==> config.mk <==
export PLATFORM = ihp-sg13g2
export DESIGN_NAME = addsub_job_scheduler_flat
export DESIGN_NICKNAME = d
export VERILOG_FILES = /design/src/rtl/addsub_job_scheduler_pkg.sv /design/src/rtl/addsub_job_scheduler_if.sv /design/src/rtl/addsub_job_scheduler_unit.sv /design/src/rtl/addsub_job_scheduler.sv /design/src/flat_wrapper.sv
export SDC_FILE = /design/constraint.sdc
export NUM_CORES = 1
export LEC_CHECK = 0
export BUFFER_PORTS_ARGS = -buffer_cell sg13g2_buf_2
export CORE_ASPECT_RATIO = 2
export CORE_MARGIN = 20
export CORE_UTILIZATION = 45
export CTS_CLUSTER_DIAMETER = 150
export DETAILED_ROUTE_END_ITERATION = 10
export GPL_TIMING_DRIVEN = 0
export HOLD_SLACK_MARGIN = 0.08
export MAX_ROUTING_LAYER = Metal4
export PLACE_DENSITY = 0.75
export RECOVER_POWER = 25
export SLEW_MARGIN = 30
export SYNTH_ARGS = -nofsm -noshare
export SYNTH_HDL_FRONTEND = slang
export SYNTH_SLANG_ARGS = --single-unit
==> constraint.sdc <==
create_clock -name clock -period 2.1 [get_ports clock]
set_input_delay 0.525 -clock clock [delete_from_list [all_inputs] [get_ports clock]]
set_output_delay 0.525 -clock clock [all_outputs]
set_load 0.005 [all_outputs]
==> src/rtl/addsub_job_scheduler_pkg.sv <==
// Shared definitions for the add/sub job scheduler: FSM states, modes and
// the per-mode step-operation table.
package addsub_sched_pkg;

    typedef enum logic [2:0] {
        IDLE = 3'd0,
        S_B  = 3'd1,
        S_C  = 3'd2,
        S_D  = 3'd3,
        DONE = 3'd4
    } state_t;

    localparam logic MODE_ADD = 1'b0;  // A + B + C - D
    localparam logic MODE_SUB = 1'b1;  // A - B - C + D

    localparam logic OP_ADD = 1'b0;
    localparam logic OP_SUB = 1'b1;

    // Indexed by mode; bit 0/1/2 is the operation applied with B/C/D.
    localparam logic [1:0][2:0] OP_SEQ = {
        {OP_ADD, OP_SUB, OP_SUB},
        {OP_SUB, OP_ADD, OP_ADD}
    };

    function automatic logic step_op(input logic mode, input state_t st);
        case (st)
            S_B:     return OP_SEQ[mode][0];
            S_C:     return OP_SEQ[mode][1];
            S_D:     return OP_SEQ[mode][2];
            default: return OP_ADD;
        endcase
    endfunction

endpackage

==> src/rtl/addsub_job_scheduler_if.sv <==
// Requester, result and status signals of the add/sub job scheduler.
// master = requesters/consumer side, slave = the scheduler.
interface addsub_job_scheduler_if #(
    parameter int WIDTH = 8
);

    logic               req0;
    logic [4*WIDTH-1:0] opnd0;
    logic               mode0;
    logic               ack0;

    logic               req1;
    logic [4*WIDTH-1:0] opnd1;
    logic               mode1;
    logic               ack1;

    logic               res_valid;
    logic               res_ready;
    logic [WIDTH-1:0]   result;
    logic               res_id;
    logic               ovf;
    logic               busy;

    modport master (
        output req0, opnd0, mode0,
        output req1, opnd1, mode1,
        output res_ready,
        input  ack0, ack1,
        input  res_valid, result, res_id, ovf, busy
    );

    modport slave (
        input  req0, opnd0, mode0,
        input  req1, opnd1, mode1,
        input  res_ready,
        output ack0, ack1,
        output res_valid, result, res_id, ovf, busy
    );

endinterface

==> src/rtl/addsub_job_scheduler_unit.sv <==
// The single shared WIDTH-bit adder/subtractor; cout_borrow is the carry-out
// on add and the borrow on subtract.
module addsub_unit #(
    parameter int WIDTH = 8
) (
    input  logic [WIDTH-1:0] a,
    input  logic [WIDTH-1:0] b,
    input  logic             sub,
    output logic [WIDTH-1:0] sum,
    output logic             cout_borrow
);

    logic [WIDTH:0] wide;

    // A zero-extended subtract leaves the borrow in the top bit.
    always_comb begin
        if (sub) begin
            wide = {1'b0, a} - {1'b0, b};
        end else begin
            wide = {1'b0, a} + {1'b0, b};
        end
    end

    assign sum         = wide[WIDTH-1:0];
    assign cout_borrow = wide[WIDTH];

endmodule

==> src/rtl/addsub_job_scheduler.sv <==
// Round-robin scheduler for two requesters sharing one add/sub unit; each job
// is A op B op C op D over three steps, returned through a valid/ready port.
module addsub_job_scheduler
    import addsub_sched_pkg::*;
#(
    parameter int WIDTH = 8
) (
    input logic                  clock,
    input logic                  reset,
    addsub_job_scheduler_if.slave bus
);

    state_t state_q, state_d;

    logic               grant;
    logic               grant_id;
    logic [4*WIDTH-1:0] sel_opnd;
    logic               sel_mode;

    logic [WIDTH-1:0]   acc_q;
    logic [WIDTH-1:0]   b_q, c_q, d_q;
    logic               mode_q;
    logic               id_q;
    logic               ovf_acc_q;
    logic               last_grant_q;

    logic               ack0_q, ack1_q;
    logic               res_valid_q;
    logic [WIDTH-1:0]   result_q;
    logic               res_id_q;
    logic               ovf_q;

    logic [WIDTH-1:0]   operand;
    logic               step_sub;
    logic [WIDTH-1:0]   step_sum;
    logic               step_cout;

    // NOTE: every signal assigned here gets a default first so no path can
    // leave it unassigned and infer a latch.
    always_comb begin
        state_d  = state_q;
        grant    = 1'b0;
        grant_id = 1'b0;
        operand  = b_q;
        case (state_q)
            IDLE: begin
                if (bus.req0 && bus.req1) begin
                    grant    = 1'b1;
                    grant_id = ~last_grant_q;
                end else if (bus.req0) begin
                    grant    = 1'b1;
                    grant_id = 1'b0;
                end else if (bus.req1) begin
                    grant    = 1'b1;
                    grant_id = 1'b1;
                end
                if (grant) begin
                    state_d = S_B;
                end
            end
            S_B: begin
                operand = b_q;
                state_d = S_C;
            end
            S_C: begin
                operand = c_q;
                state_d = S_D;
            end
            S_D: begin
                operand = d_q;
                state_d = DONE;
            end
            DONE: begin
                if (res_valid_q && bus.res_ready) begin
                    state_d = IDLE;
                end
            end
            default: state_d = IDLE;
        endcase
    end

    assign step_sub = step_op(mode_q, state_q);
    assign sel_opnd = grant_id ? bus.opnd1 : bus.opnd0;
    assign sel_mode = grant_id ? bus.mode1 : bus.mode0;

    addsub_unit #(.WIDTH(WIDTH)) u_addsub (
        .a           (acc_q),
        .b           (operand),
        .sub         (step_sub),
        .sum         (step_sum),
        .cout_borrow (step_cout)
    );

    // NOTE: sequential state uses non-blocking assignments so every register
    // samples pre-edge values regardless of statement order.
    always_ff @(posedge clock or negedge reset) begin
        if (!reset) begin
            state_q <= IDLE;
        end else begin
            state_q <= state_d;
        end
    end

    always_ff @(posedge clock or negedge reset) begin
        if (!reset) begin
            acc_q        <= '0;
            b_q          <= '0;
            c_q          <= '0;
            d_q          <= '0;
            mode_q       <= MODE_ADD;
            id_q         <= 1'b0;
            ovf_acc_q    <= 1'b0;
            last_grant_q <= 1'b1;
            ack0_q       <= 1'b0;
            ack1_q       <= 1'b0;
            res_valid_q  <= 1'b0;
            result_q     <= '0;
            res_id_q     <= 1'b0;
            ovf_q        <= 1'b0;
        end else begin
            ack0_q <= grant && !grant_id;
            ack1_q <= grant && grant_id;
            if (grant) begin
                acc_q        <= sel_opnd[4*WIDTH-1 -: WIDTH];
                b_q          <= sel_opnd[3*WIDTH-1 -: WIDTH];
                c_q          <= sel_opnd[2*WIDTH-1 -: WIDTH];
                d_q          <= sel_opnd[WIDTH-1:0];
                mode_q       <= sel_mode;
                id_q         <= grant_id;
                ovf_acc_q    <= 1'b0;
                last_grant_q <= grant_id;
            end else if (state_q == S_B || state_q == S_C) begin
                acc_q     <= step_sum;
                ovf_acc_q <= ovf_acc_q | step_cout;
            end else if (state_q == S_D) begin
                result_q    <= step_sum;
                ovf_q       <= ovf_acc_q | step_cout;
                res_id_q    <= id_q;
                res_valid_q <= 1'b1;
            end else if (state_q == DONE && res_valid_q && bus.res_ready) begin
                res_valid_q <= 1'b0;
            end
        end
    end

    assign bus.ack0      = ack0_q;
    assign bus.ack1      = ack1_q;
    assign bus.res_valid = res_valid_q;
    assign bus.result    = result_q;
    assign bus.res_id    = res_id_q;
    assign bus.ovf       = ovf_q;
    assign bus.busy      = (state_q != IDLE);

endmodule

==> src/flat_wrapper.sv <==
// flat-port wrapper written by rule: the top's interface ports become plain ports
module addsub_job_scheduler_flat import addsub_sched_pkg::*;
#(
    parameter int WIDTH = 8
)
  (clock, reset, bus_req0, bus_opnd0, bus_mode0, bus_req1, bus_opnd1, bus_mode1, bus_res_ready, bus_ack0, bus_ack1, bus_res_valid, bus_result, bus_res_id, bus_ovf, bus_busy);
  addsub_job_scheduler_if #(.WIDTH(WIDTH)) bus_i ();
  input logic clock;
  input logic reset;
  input wire logic [$bits(bus_i.req0)-1:0] bus_req0;
  input wire logic [$bits(bus_i.opnd0)-1:0] bus_opnd0;
  input wire logic [$bits(bus_i.mode0)-1:0] bus_mode0;
  input wire logic [$bits(bus_i.req1)-1:0] bus_req1;
  input wire logic [$bits(bus_i.opnd1)-1:0] bus_opnd1;
  input wire logic [$bits(bus_i.mode1)-1:0] bus_mode1;
  input wire logic [$bits(bus_i.res_ready)-1:0] bus_res_ready;
  output wire logic [$bits(bus_i.ack0)-1:0] bus_ack0;
  output wire logic [$bits(bus_i.ack1)-1:0] bus_ack1;
  output wire logic [$bits(bus_i.res_valid)-1:0] bus_res_valid;
  output wire logic [$bits(bus_i.result)-1:0] bus_result;
  output wire logic [$bits(bus_i.res_id)-1:0] bus_res_id;
  output wire logic [$bits(bus_i.ovf)-1:0] bus_ovf;
  output wire logic [$bits(bus_i.busy)-1:0] bus_busy;
  assign bus_i.req0 = bus_req0;
  assign bus_i.opnd0 = bus_opnd0;
  assign bus_i.mode0 = bus_mode0;
  assign bus_i.req1 = bus_req1;
  assign bus_i.opnd1 = bus_opnd1;
  assign bus_i.mode1 = bus_mode1;
  assign bus_i.res_ready = bus_res_ready;
  assign bus_ack0 = bus_i.ack0;
  assign bus_ack1 = bus_i.ack1;
  assign bus_res_valid = bus_i.res_valid;
  assign bus_result = bus_i.result;
  assign bus_res_id = bus_i.res_id;
  assign bus_ovf = bus_i.ovf;
  assign bus_busy = bus_i.busy;
  addsub_job_scheduler #(.WIDTH(WIDTH)) u_core (.clock(clock), .reset(reset), .bus(bus_i));
endmodule
==> results of run 1 <==
worst max-delay path: stages, from the launching register on:
cell and delay [ns]:
dfrbpq_2 0.21, nor2b_2 0.15, buf_2 0.11, buf_1 0.07, mux2_2 0.19, or4_1 0.24, o21ai_1 0.12, xor2_1 0.23
a221oi_1 0.15, a21o_2 0.19, buf_2 0.09, nor4_2 0.17, o21ai_1 0.09, and4_1 0.10, nand2b_1 0.12, o21ai_1 0.13
synthesized netlist by cell type (all sizes together), types with 5 or more instances:
cell / n
a21o: 9
nand3: 5
dfrbpq: 52
inv: 15
o21ai: 27
a21oi: 15
xor2: 7
mux2: 15
a22oi: 40
buf: 19
a221oi: 10
xnor2: 12
nand4: 7
nand2: 75
and2: 8
nor2: 20
and3: 7
nor2b: 5
nor3: 9
kinds of logic after synthesis:
| kind of cell | Yosys count | share of synthesized area [%] |
|---|---|---|
| buf+inv | 34 | 4.51 |
| xor+xnor | 19 | 4.76 |
| simple gates | 156 | 23.4 |
| mux | 15 | 4.70 |
| flops | 52 | 44.0 |
| compound gates | 101 | 18.6 |
flip-flops by register name (all words and copies together), names as in the netlist, 3 cells and up:
register and cells:
u_core.d_q 8, u_core.state_q 3, u_core.acc_q 8, u_core.c_q 8
u_core.bus.result 8, u_core.b_q 8
per-layer routing:
metal   global-route usage (%)  routed length [um]  part of all wire (%)
Metal4                    1.74                1660                    11
Metal5                       -                   0                     0
Metal3                    9.89                5000                    33
Metal2                    25.3                8570                    56
layout make-up:
class,count,area [um^2],area share [%]
clock inverters,4,21.8,0.296
multi-input cells,291,3000,40.9
plain buffers,17,147,2.00
clock buffers,9,212,2.89
inverters,15,81.6,1.11
repair buffers,152,1330,18.1
flip-flops and latches,52,2550,34.7
path summary, 6_finish.rpt:
check	start	to	slack, ns	cells past startpoint
hold / removal	u_core.bus.result[0]	u_core.bus.result[0]	0.28	2
min in group asynchronous	reset	u_core.bus.result[7]	0.70	2
setup / recovery	u_core.state_q[1]	u_core.ovf_acc_q	-0.41	15
hold reg to reg	u_core.bus.result[0]	u_core.bus.result[0]	0.28	2
max in group asynchronous	reset	u_core.c_q[7]	0.69	5
setup reg to reg	u_core.state_q[1]	u_core.ovf_acc_q	-0.41	15
repair_timing:
| item | 4_1_cts | 5_1_grt |
|---|---|---|
| resized for setup | 20 | 12 |
| endpoints found under the setup margin | 41 | 38 |
| setup buffers | 36 | 4 |
| pin swaps | 25 | 15 |
| cloned | 0 | 0 |
metrics by stage:
step / util (%) / cells / setup WS, ns / instance area, um^2 / TNS, ns
finish: 59.5 / 540 / -0.411 / 7350 / -2.56
global route: 59.5 / 540 / -0.603 / 7350 / -5.49
CTS: 59.2 / 537 / -0.356 / 7310 / -2.53
detailed placement: 54.8 / 490 / -0.890 / 6760 / -13.91
global placement: 53.1 / 461 / -0.411 / 6550 / -2.07
floorplan: - / 377 / -0.139 / 5790 / -0.564
==> metrics.cfg, run 1 <==
[run_status]
status=complete, but fails checks
violations=negative setup slack

[logic_synthesis]
yosys.area.top_type_share_pct=44.0
netlist_instances=377
synth-warning-count=1
avgSynthCellArea_um2=15.4
yosysSeqAreaShare_pct=44.0
ys_seq_elements=52
synth_nets=448
synth_area_leaders=dfrbpq_1, nand2_1, a22oi_1, mux2_1, o21ai_1
synth_cell_types=34
synth_largest_area_cell=dfrbpq_1
synthFlopType=dfrbpq_1
netlist_area_um2=5790

[final_layout]
layout_common_cells=buf_2, buf_1, nand2_1, dfrbpq_1, a22oi_1
fin_nets=609
drive_gt1_share_pct=21.3
diodes=0
final_common_cell=buf_2
nFillCells=692
syn_to_final_growth_pct=26.8

[clock_tree]
cts_root_buf=buf_8
clk_pin_slew_ns=0.03
hold_buffers=0
clock-sinks=52
cts_tree=done
htreeDepth=3
tritoncts.num_buffers=9
clock_latency_ns=0.18
cts_buffer_depth=2

[global_route]
grt_pass1_wl_um=22200
grt_pass1_vias=3254
grt_usage_pct=12.1
overflow=0
grt_max_degree=9
grt_antenna_before_repair=0

[timing]
tightest_slew_ns=0.300
max_freq_mhz=398
hold_viol=0
drv_fanout=0
layout_min_cycle_time_ns=2.51
whs_ns=0.280
setup_viol=13
skew_ns=0.00469
timing.final.ws_setup_ns=-0.411
slew_headroom_pct=88.0
post-route-period-util_pct=120
finalMaxSlewViolations=0
rsz0062_at_grt=yes

[die]
dieWidth_um=120
rows=41
coreArea_um2=12300
taps=0
design.portCount=85
floorplan.initialDensity_pct=46.9
dieArea_um2=24100
dieHeight_um=200

[setup_path]
path_max_fanout=5
crit_arrival_ns=2.54
critPathKind=reg -> reg
critPathLaunchType=flop
cp.required_ns=2.13
endpoint_kind=flop

[routing]
ant_nets=0
via_per_inst=6.40
finalWirelength_um=15200
drt-initial-drc-count=297
first_pass_iters=4
drc=0
dr_total_vias=3455
wl_per_cell_um=28.2

[hold_path]
holdCritPathClass=reg -> reg

[placement]
place.gp.congestion=0.680
dpl.hpwl_um=12000
io_buffer_count=84

[run]
max_cap_viol_count=0

Power of run 1 is not shown: default switching activity piles up to over one toggle a cycle in this logic, so the estimate is an artifact.
==> inputs of run 2 (changes only) <==
--- a/config.mk
+++ b/config.mk
@@ -8,13 +8,13 @@
 export BUFFER_PORTS_ARGS = -buffer_cell sg13g2_buf_2
 export CORE_ASPECT_RATIO = 2
 export CORE_MARGIN = 20
-export CORE_UTILIZATION = 45
+export CORE_UTILIZATION = 50
 export CTS_CLUSTER_DIAMETER = 150
 export DETAILED_ROUTE_END_ITERATION = 10
 export GPL_TIMING_DRIVEN = 0
 export HOLD_SLACK_MARGIN = 0.08
 export MAX_ROUTING_LAYER = Metal4
-export PLACE_DENSITY = 0.75
+export PLACE_DENSITY = 0.82
 export RECOVER_POWER = 25
 export SLEW_MARGIN = 30
 export SYNTH_ARGS = -nofsm -noshare
==> run 2 against run 1 <==
  * The run still ends with negative setup slack unresolved
  * Register-to-register slack better by 0.02 ns
  * Final cell count is 0.19% higher
  * Maximum frequency is 1.0% higher
  * Critical path depth is 2 higher
  * Critical endpoint is now u_core.bus.ovf
  * Die area is 7.4% lower
  * Sequential cell count stayed put
==> metrics.cfg, run 2 (synthesis gave the netlist of run 1 again) <==
[setup_path]
r2r-end=u_core.bus.ovf  ; was u_core.ovf_acc_q
critPathSlowestCell=or4_1  ; unchanged
cp_num_cells=17  ; was 15
critPathLaunchType=flop  ; unchanged
cpLargestDelayFamily=simple AND/OR/NAND/NOR gates  ; unchanged
endpoint_kind=flop  ; unchanged
reg2reg_depth=17  ; was 15
cpPeakStageDelay_ns=0.24  ; about the same
cp_common_cell=buf_2  ; was o21ai_1
path_max_fanout=6  ; was 5
endpoint=u_core.bus.ovf  ; was u_core.ovf_acc_q
reg2reg_slack_ns=-0.39  ; was -0.41 ns
path_buf_inv=5  ; was 3
startpoint=u_core.state_q[1]  ; unchanged
crit_arrival_ns=2.53  ; was 2.54 ns
critPathKind=reg -> reg  ; unchanged
worstReg2RegStart=u_core.state_q[1]  ; unchanged
path_cells=nor2b_2 -> buf_2 -> buf_1 -> mux2_2 -> or4_1 -> buf_2 -> buf_1 -> or4_1 -> nand2_1 -> nor4_2 -> a21o_2 -> buf_2 -> nor4_2 -> o21ai_1 -> nand4_1 -> nand4_1 -> o21ai_1  ; was nor2b_2 -> buf_2 -> buf_1 -> mux2_2 -> or4_1 -> o21ai_1 -> xor2_1 -> a221oi_1 -> a21o_2 -> buf_2 -> nor4_2 -> o21ai_1 -> and4_1 -> nand2b_1 -> o21ai_1
cp.required_ns=2.14  ; was 2.13 ns

[clock_tree]
cts_buffer_depth=2  ; unchanged
cts_root_buf=buf_8  ; unchanged
tritoncts.num_buffers=9  ; unchanged
clk_pin_slew_ns=0.03  ; about the same
clock-sinks=52  ; unchanged
htreeDepth=3  ; unchanged
clock_latency_ns=0.18  ; about the same
cts_tree=done  ; unchanged

[routing]
drt-initial-drc-count=356  ; was 297
via_per_inst=6.53  ; was 6.40
first_pass_iters=5  ; was 4
dr_total_vias=3535  ; was 3,455
metal2_length_um=8750  ; was 8570 um
drc=0  ; unchanged
metal3_length_um=4960  ; was 5000 um
finalWirelength_um=15300  ; was 15,200 um
wl_metal4_um=1620  ; was 1660 um
ant_nets=0  ; unchanged
wl_per_cell_um=28.3  ; was 28.2 um

[hold_path]
holdCritPathClass=reg -> reg  ; unchanged
hold_start=u_core.bus.result[3]  ; was u_core.bus.result[0]

[global_route]
grt_pass1_wl_um=22500  ; was 22,200 um
grt_antenna_before_repair=0  ; unchanged
overflow=0  ; unchanged
grt_max_degree=9  ; unchanged
grt_pass1_vias=3253  ; was 3,254
grt_usage_pct=13.2  ; was 12.1%

[final_layout]
finalNonFillerCells=541  ; was 540
fin_nets=610  ; was 609
seq_area_um2=2550  ; unchanged
drive_gt1_share_pct=21.4  ; was 21.3%
syn_to_final_growth_pct=27.6  ; was 26.8%
diodes=0  ; unchanged
multi_input_area_um2=3020  ; was 3000 um^2
layout_common_cells=buf_1, buf_2, nand2_1, dfrbpq_1, a22oi_1  ; was buf_2, buf_1, nand2_1, dfrbpq_1, a22oi_1
final_common_cell=buf_1  ; was buf_2
nFillCells=574  ; was 692

[timing]
timing.final.ws_setup_ns=-0.386  ; was -0.411 ns
slew_headroom_pct=87.9  ; was 88.0%
max_freq_mhz=402  ; was 398 MHz
drv_fanout=0  ; unchanged
layout_min_cycle_time_ns=2.49  ; was 2.51 ns
post-route-period-util_pct=118  ; was 120%
hold_viol=0  ; unchanged
skew_ns=0.00374  ; was 0.00469 ns
setup_viol=9  ; was 13
finalMaxSlewViolations=0  ; unchanged
rsz0062_at_grt=yes  ; unchanged
tightest_slew_ns=0.304  ; was 0.300 ns
setup_tns_ns=-2.30  ; was -2.56 ns

[die]
dieWidth_um=116  ; was 120 um
rows=39  ; was 41
design.portCount=85  ; unchanged
dieArea_um2=22300  ; was 24,100 um^2
coreArea_um2=11200  ; was 12,300 um^2
floorplan.initialDensity_pct=51.8  ; was 46.9%
taps=0  ; unchanged
dieHeight_um=192  ; was 200 um

[placement]
dpl.hpwl_um=11700  ; was 12,000 um
place.gp.congestion=0.702  ; was 0.680
dp_slack_ns=-0.855  ; was -0.890 ns
io_buffer_count=84  ; unchanged
dp_cells=490  ; unchanged

[run_status]
status=complete, but fails checks  ; unchanged
violations=negative setup slack  ; unchanged

[run]
max_cap_viol_count=0  ; unchanged

[run 2: routing by layer]
metal / part of all wire, % / track usage (%)
Metal2: 57 / 29.1
Metal3: 32 / 10.4
Metal5: 0 / -
Metal4: 11 / 1.11
[run 2: final cells by class]
class	count	share of cell area, %
Multi-Input combinational cell	291	40.9
Sequential cell	52	34.5
Timing Repair Buffer	153	18.3
Clock buffer	9	2.87
Buffer	17	1.99
Inverter	15	1.13
Clock inverter	4	0.295
[run 2: metrics by stage]
step / instance area, um^2 / hold WS (ns) / utilization (%)
3_5_place_dp: 6760 / 0.275 / 60.5
5_1_grt: 7390 / 0.293 / 66.1
4_1_cts: 7210 / 0.284 / 64.5
3_3_place_gp: 6550 / 0.271 / 58.6
2_1_floorplan: 5790 / 0.261 / -
6_report: 7390 / 0.286 / 66.1
[run 2: worst min path at each step]
stage	end	slack (ns)	depth (start not counted)
CTS	u_core.bus.result[3]	0.28	2
floorplan	u_core.ovf_acc_q	0.26	2
global placement	u_core.bus.result[3]	0.27	2
finish	u_core.bus.result[3]	0.29	2
global route	u_core.bus.result[3]	0.29	2
detailed placement	u_core.bus.result[3]	0.27	2
[run 2: timing repair]
item	in CTS	in global routing
hold buffers	0	0
setup endpoints to repair	41	35
resized for setup	20	10
pin swaps	12	22
setup buffers	18	23
[run 2: worst reg2reg max path, delay by kind of cell, from the launching register on]
family | cells | stage delay, ns
buffers and inverters | 5 | 0.47
AOI/OAI and AO/OA | 3 | 0.38
and+or+nand+nor | 8 | 1.09
muxes | 1 | 0.21
DFF | 1 | 0.20
Power of run 2 is left out for the same reason.
==> inputs of run 3 (changes only) <==
--- a/config.mk
+++ b/config.mk
@@ -8,15 +8,15 @@
 export BUFFER_PORTS_ARGS = -buffer_cell sg13g2_buf_2
 export CORE_ASPECT_RATIO = 2
 export CORE_MARGIN = 20
-export CORE_UTILIZATION = 50
+export CORE_UTILIZATION = 51
+export CTS_BUF_LIST = sg13g2_buf_2 sg13g2_buf_4 sg13g2_buf_8
 export CTS_CLUSTER_DIAMETER = 150
 export DETAILED_ROUTE_END_ITERATION = 10
 export GPL_TIMING_DRIVEN = 0
 export HOLD_SLACK_MARGIN = 0.08
 export MAX_ROUTING_LAYER = Metal4
-export PLACE_DENSITY = 0.82
+export PLACE_DENSITY = 0.83
 export RECOVER_POWER = 25
-export SLEW_MARGIN = 30
 export SYNTH_ARGS = -nofsm -noshare
 export SYNTH_HDL_FRONTEND = slang
 export SYNTH_SLANG_ARGS = --single-unit
==> run 3 against run 2 <==
  * The run still ends with negative setup slack unresolved
  * Worst setup slack worse by 0.047 ns
  * Sequential cell count unchanged
  * Global-route usage down 0.055 points
  * Maximum frequency down 1.9%
  * Sequential share of layout area increased by 0.15 points
  * Final cell count fell by 1.1%
  * Count of clock-buffer cells in the layout unchanged
  * Via count shrank 1.8%
  * Utilization increased by 0.55 points
  * Non-clock buffer count decreased by 6
  * Register-to-register slack worse by 0.05 ns
  * Critical path type unchanged
==> metrics.cfg, run 3 (synthesis gave the netlist of run 1 again) <==
[run_status]
status=complete, but fails checks  ; unchanged
violations=negative setup slack  ; unchanged

[setup_path]
reg2reg_depth=15  ; was 17
startpoint=u_core.state_q[1]  ; unchanged
crit_arrival_ns=2.57  ; was 2.53 ns
critPathKind=reg -> reg  ; unchanged
worstReg2RegStart=u_core.state_q[1]  ; unchanged
r2r-end=u_core.ovf_acc_q  ; was u_core.bus.ovf
endpoint_kind=flop  ; unchanged
path_max_fanout=5  ; was 6
cp.required_ns=2.13  ; was 2.14 ns
reg2reg_slack_ns=-0.43  ; was -0.39 ns
endpoint=u_core.ovf_acc_q  ; was u_core.bus.ovf
critPathLaunchType=flop  ; unchanged

[clock_tree]
cts_root_buf=buf_8  ; unchanged
clock_latency_ns=0.18  ; about the same
cts_buffer_depth=2  ; unchanged
tritoncts.num_buffers=9  ; unchanged
cts_tree=done  ; unchanged
clock-sinks=52  ; unchanged
htreeDepth=3  ; unchanged
clk_pin_slew_ns=0.03  ; about the same

[timing]
finalMaxSlewViolations=0  ; unchanged
hold_viol=0  ; unchanged
max_freq_mhz=395  ; was 402 MHz
drv_fanout=0  ; unchanged
post-route-period-util_pct=121  ; was 118%
layout_min_cycle_time_ns=2.53  ; was 2.49 ns
setup_viol=9  ; unchanged
slew_headroom_pct=87.1  ; was 87.9%
skew_ns=0.00466  ; was 0.00374 ns
tightest_slew_ns=0.324  ; was 0.304 ns
rsz0062_at_grt=yes  ; unchanged
timing.final.ws_setup_ns=-0.433  ; was -0.386 ns

[routing]
via_per_inst=6.49  ; was 6.53
ant_nets=0  ; unchanged
drt-initial-drc-count=344  ; was 356
drc=0  ; unchanged
dr_total_vias=3472  ; was 3,535
first_pass_iters=5  ; unchanged
finalWirelength_um=15000  ; was 15,300 um
wl_per_cell_um=28.0  ; was 28.3 um
metal3_length_um=4900  ; was 4960 um
metal2_length_um=8560  ; was 8750 um
wl_metal4_um=1530  ; was 1620 um

[final_layout]
finalNonFillerCells=535  ; was 541
syn_to_final_growth_pct=27.0  ; was 27.6%
fin_nets=604  ; was 610
layout_common_cells=buf_2, nand2_1, buf_1, dfrbpq_1, a22oi_1  ; was buf_1, buf_2, nand2_1, dfrbpq_1, a22oi_1
drive_gt1_share_pct=23.0  ; was 21.4%
diodes=0  ; unchanged
nFillCells=558  ; was 574
final_common_cell=buf_2  ; was buf_1

[global_route]
grt_usage_pct=13.1  ; was 13.2%
grt_max_degree=9  ; unchanged
grt_antenna_before_repair=0  ; unchanged
grt_pass1_wl_um=22300  ; was 22,500 um
grt_pass1_vias=3216  ; was 3,253
overflow=0  ; unchanged

[placement]
io_buffer_count=84  ; unchanged
dp_cells=490  ; unchanged
place.gp.congestion=0.679  ; was 0.702
dpl.hpwl_um=11700  ; about the same

[die]
dieWidth_um=115  ; was 116 um
rows=39  ; unchanged
floorplan.initialDensity_pct=52.5  ; was 51.8%
taps=0  ; unchanged
dieHeight_um=191  ; was 192 um
design.portCount=85  ; unchanged
coreArea_um2=11000  ; was 11,200 um^2
dieArea_um2=22000  ; was 22,300 um^2

[hold_path]
hold_start=u_core.bus.result[0]  ; was u_core.bus.result[3]
holdCritPathClass=reg -> reg  ; unchanged

[run]
max_cap_viol_count=0  ; unchanged

[run 3: per-layer routing]
metal | part of all wire (%) | global-route usage [%] | vias to the layer above
Metal5 | 0 | - | -
Metal4 | 10 | 1.60 | 0
Metal3 | 33 | 10.5 | 214
Metal2 | 57 | 28.3 | 1547
Metal1 | - | - | 1711
[run 3: cell type report]
cell class              instances  area, um^2  share of cell area (%)
inverters                      15        83.5                    1.13
flip-flops and latches         52        2550                    34.7
repair buffers                147        1330                    18.1
clock inverters                 4        21.8                   0.296
multi-input cells             291        3010                    41.0
clock buffers                   9         212                    2.89
plain buffers                  17         147                    2.00
[run 3: worst min path at each step]
| stage | end | cells past startpoint |
|---|---|---|
| after floorplan | u_core.ovf_acc_q | 2 |
| after global placement | u_core.bus.result[0] | 2 |
| after global routing | u_core.bus.result[0] | 2 |
| after CTS | u_core.bus.result[0] | 2 |
| after detailed placement | u_core.bus.result[0] | 2 |
| final | u_core.bus.result[0] | 2 |
[run 3: worst max-delay path: stages (launching register included)]
cell and delay (ns):
dfrbpq_2 0.20, nor2b_2 0.13, buf_2 0.10, mux2_1 0.18, buf_8 0.09, or4_1 0.22
o21ai_1 0.13, xor2_1 0.24, a221oi_1 0.15, a21o_2 0.21, nor4_2 0.19, o21ai_1 0.12
buf_1 0.11, nand3b_1 0.05, nand2b_1 0.10, o21ai_1 0.15
[run 3: what timing repair did]
item | 4_1_cts | 5_1_grt
setup buffers | 24 | 11
hold buffers | 0 | 0
endpoints found under the hold margin | 0 | 0
endpoints found under the setup margin | 41 | 30
resized for setup | 18 | 10
pin swaps | 16 | 19
[run 3: through the flow]
stage | util [%] | setup WS, ns | cell area, um^2 | hold slack [ns] | setup TNS (ns)
global placement | 59.4 | -0.406 | 6550 | 0.270 | -2.03
floorplan | - | -0.139 | 5790 | 0.261 | -0.564
finish | 66.7 | -0.433 | 7360 | 0.281 | -2.42
global route | 66.7 | -0.542 | 7360 | 0.297 | -3.72
detailed placement | 61.3 | -0.879 | 6760 | 0.275 | -12.70
CTS | 65.8 | -0.310 | 7260 | 0.284 | -1.64
Power of run 3 is left out for the same reason.
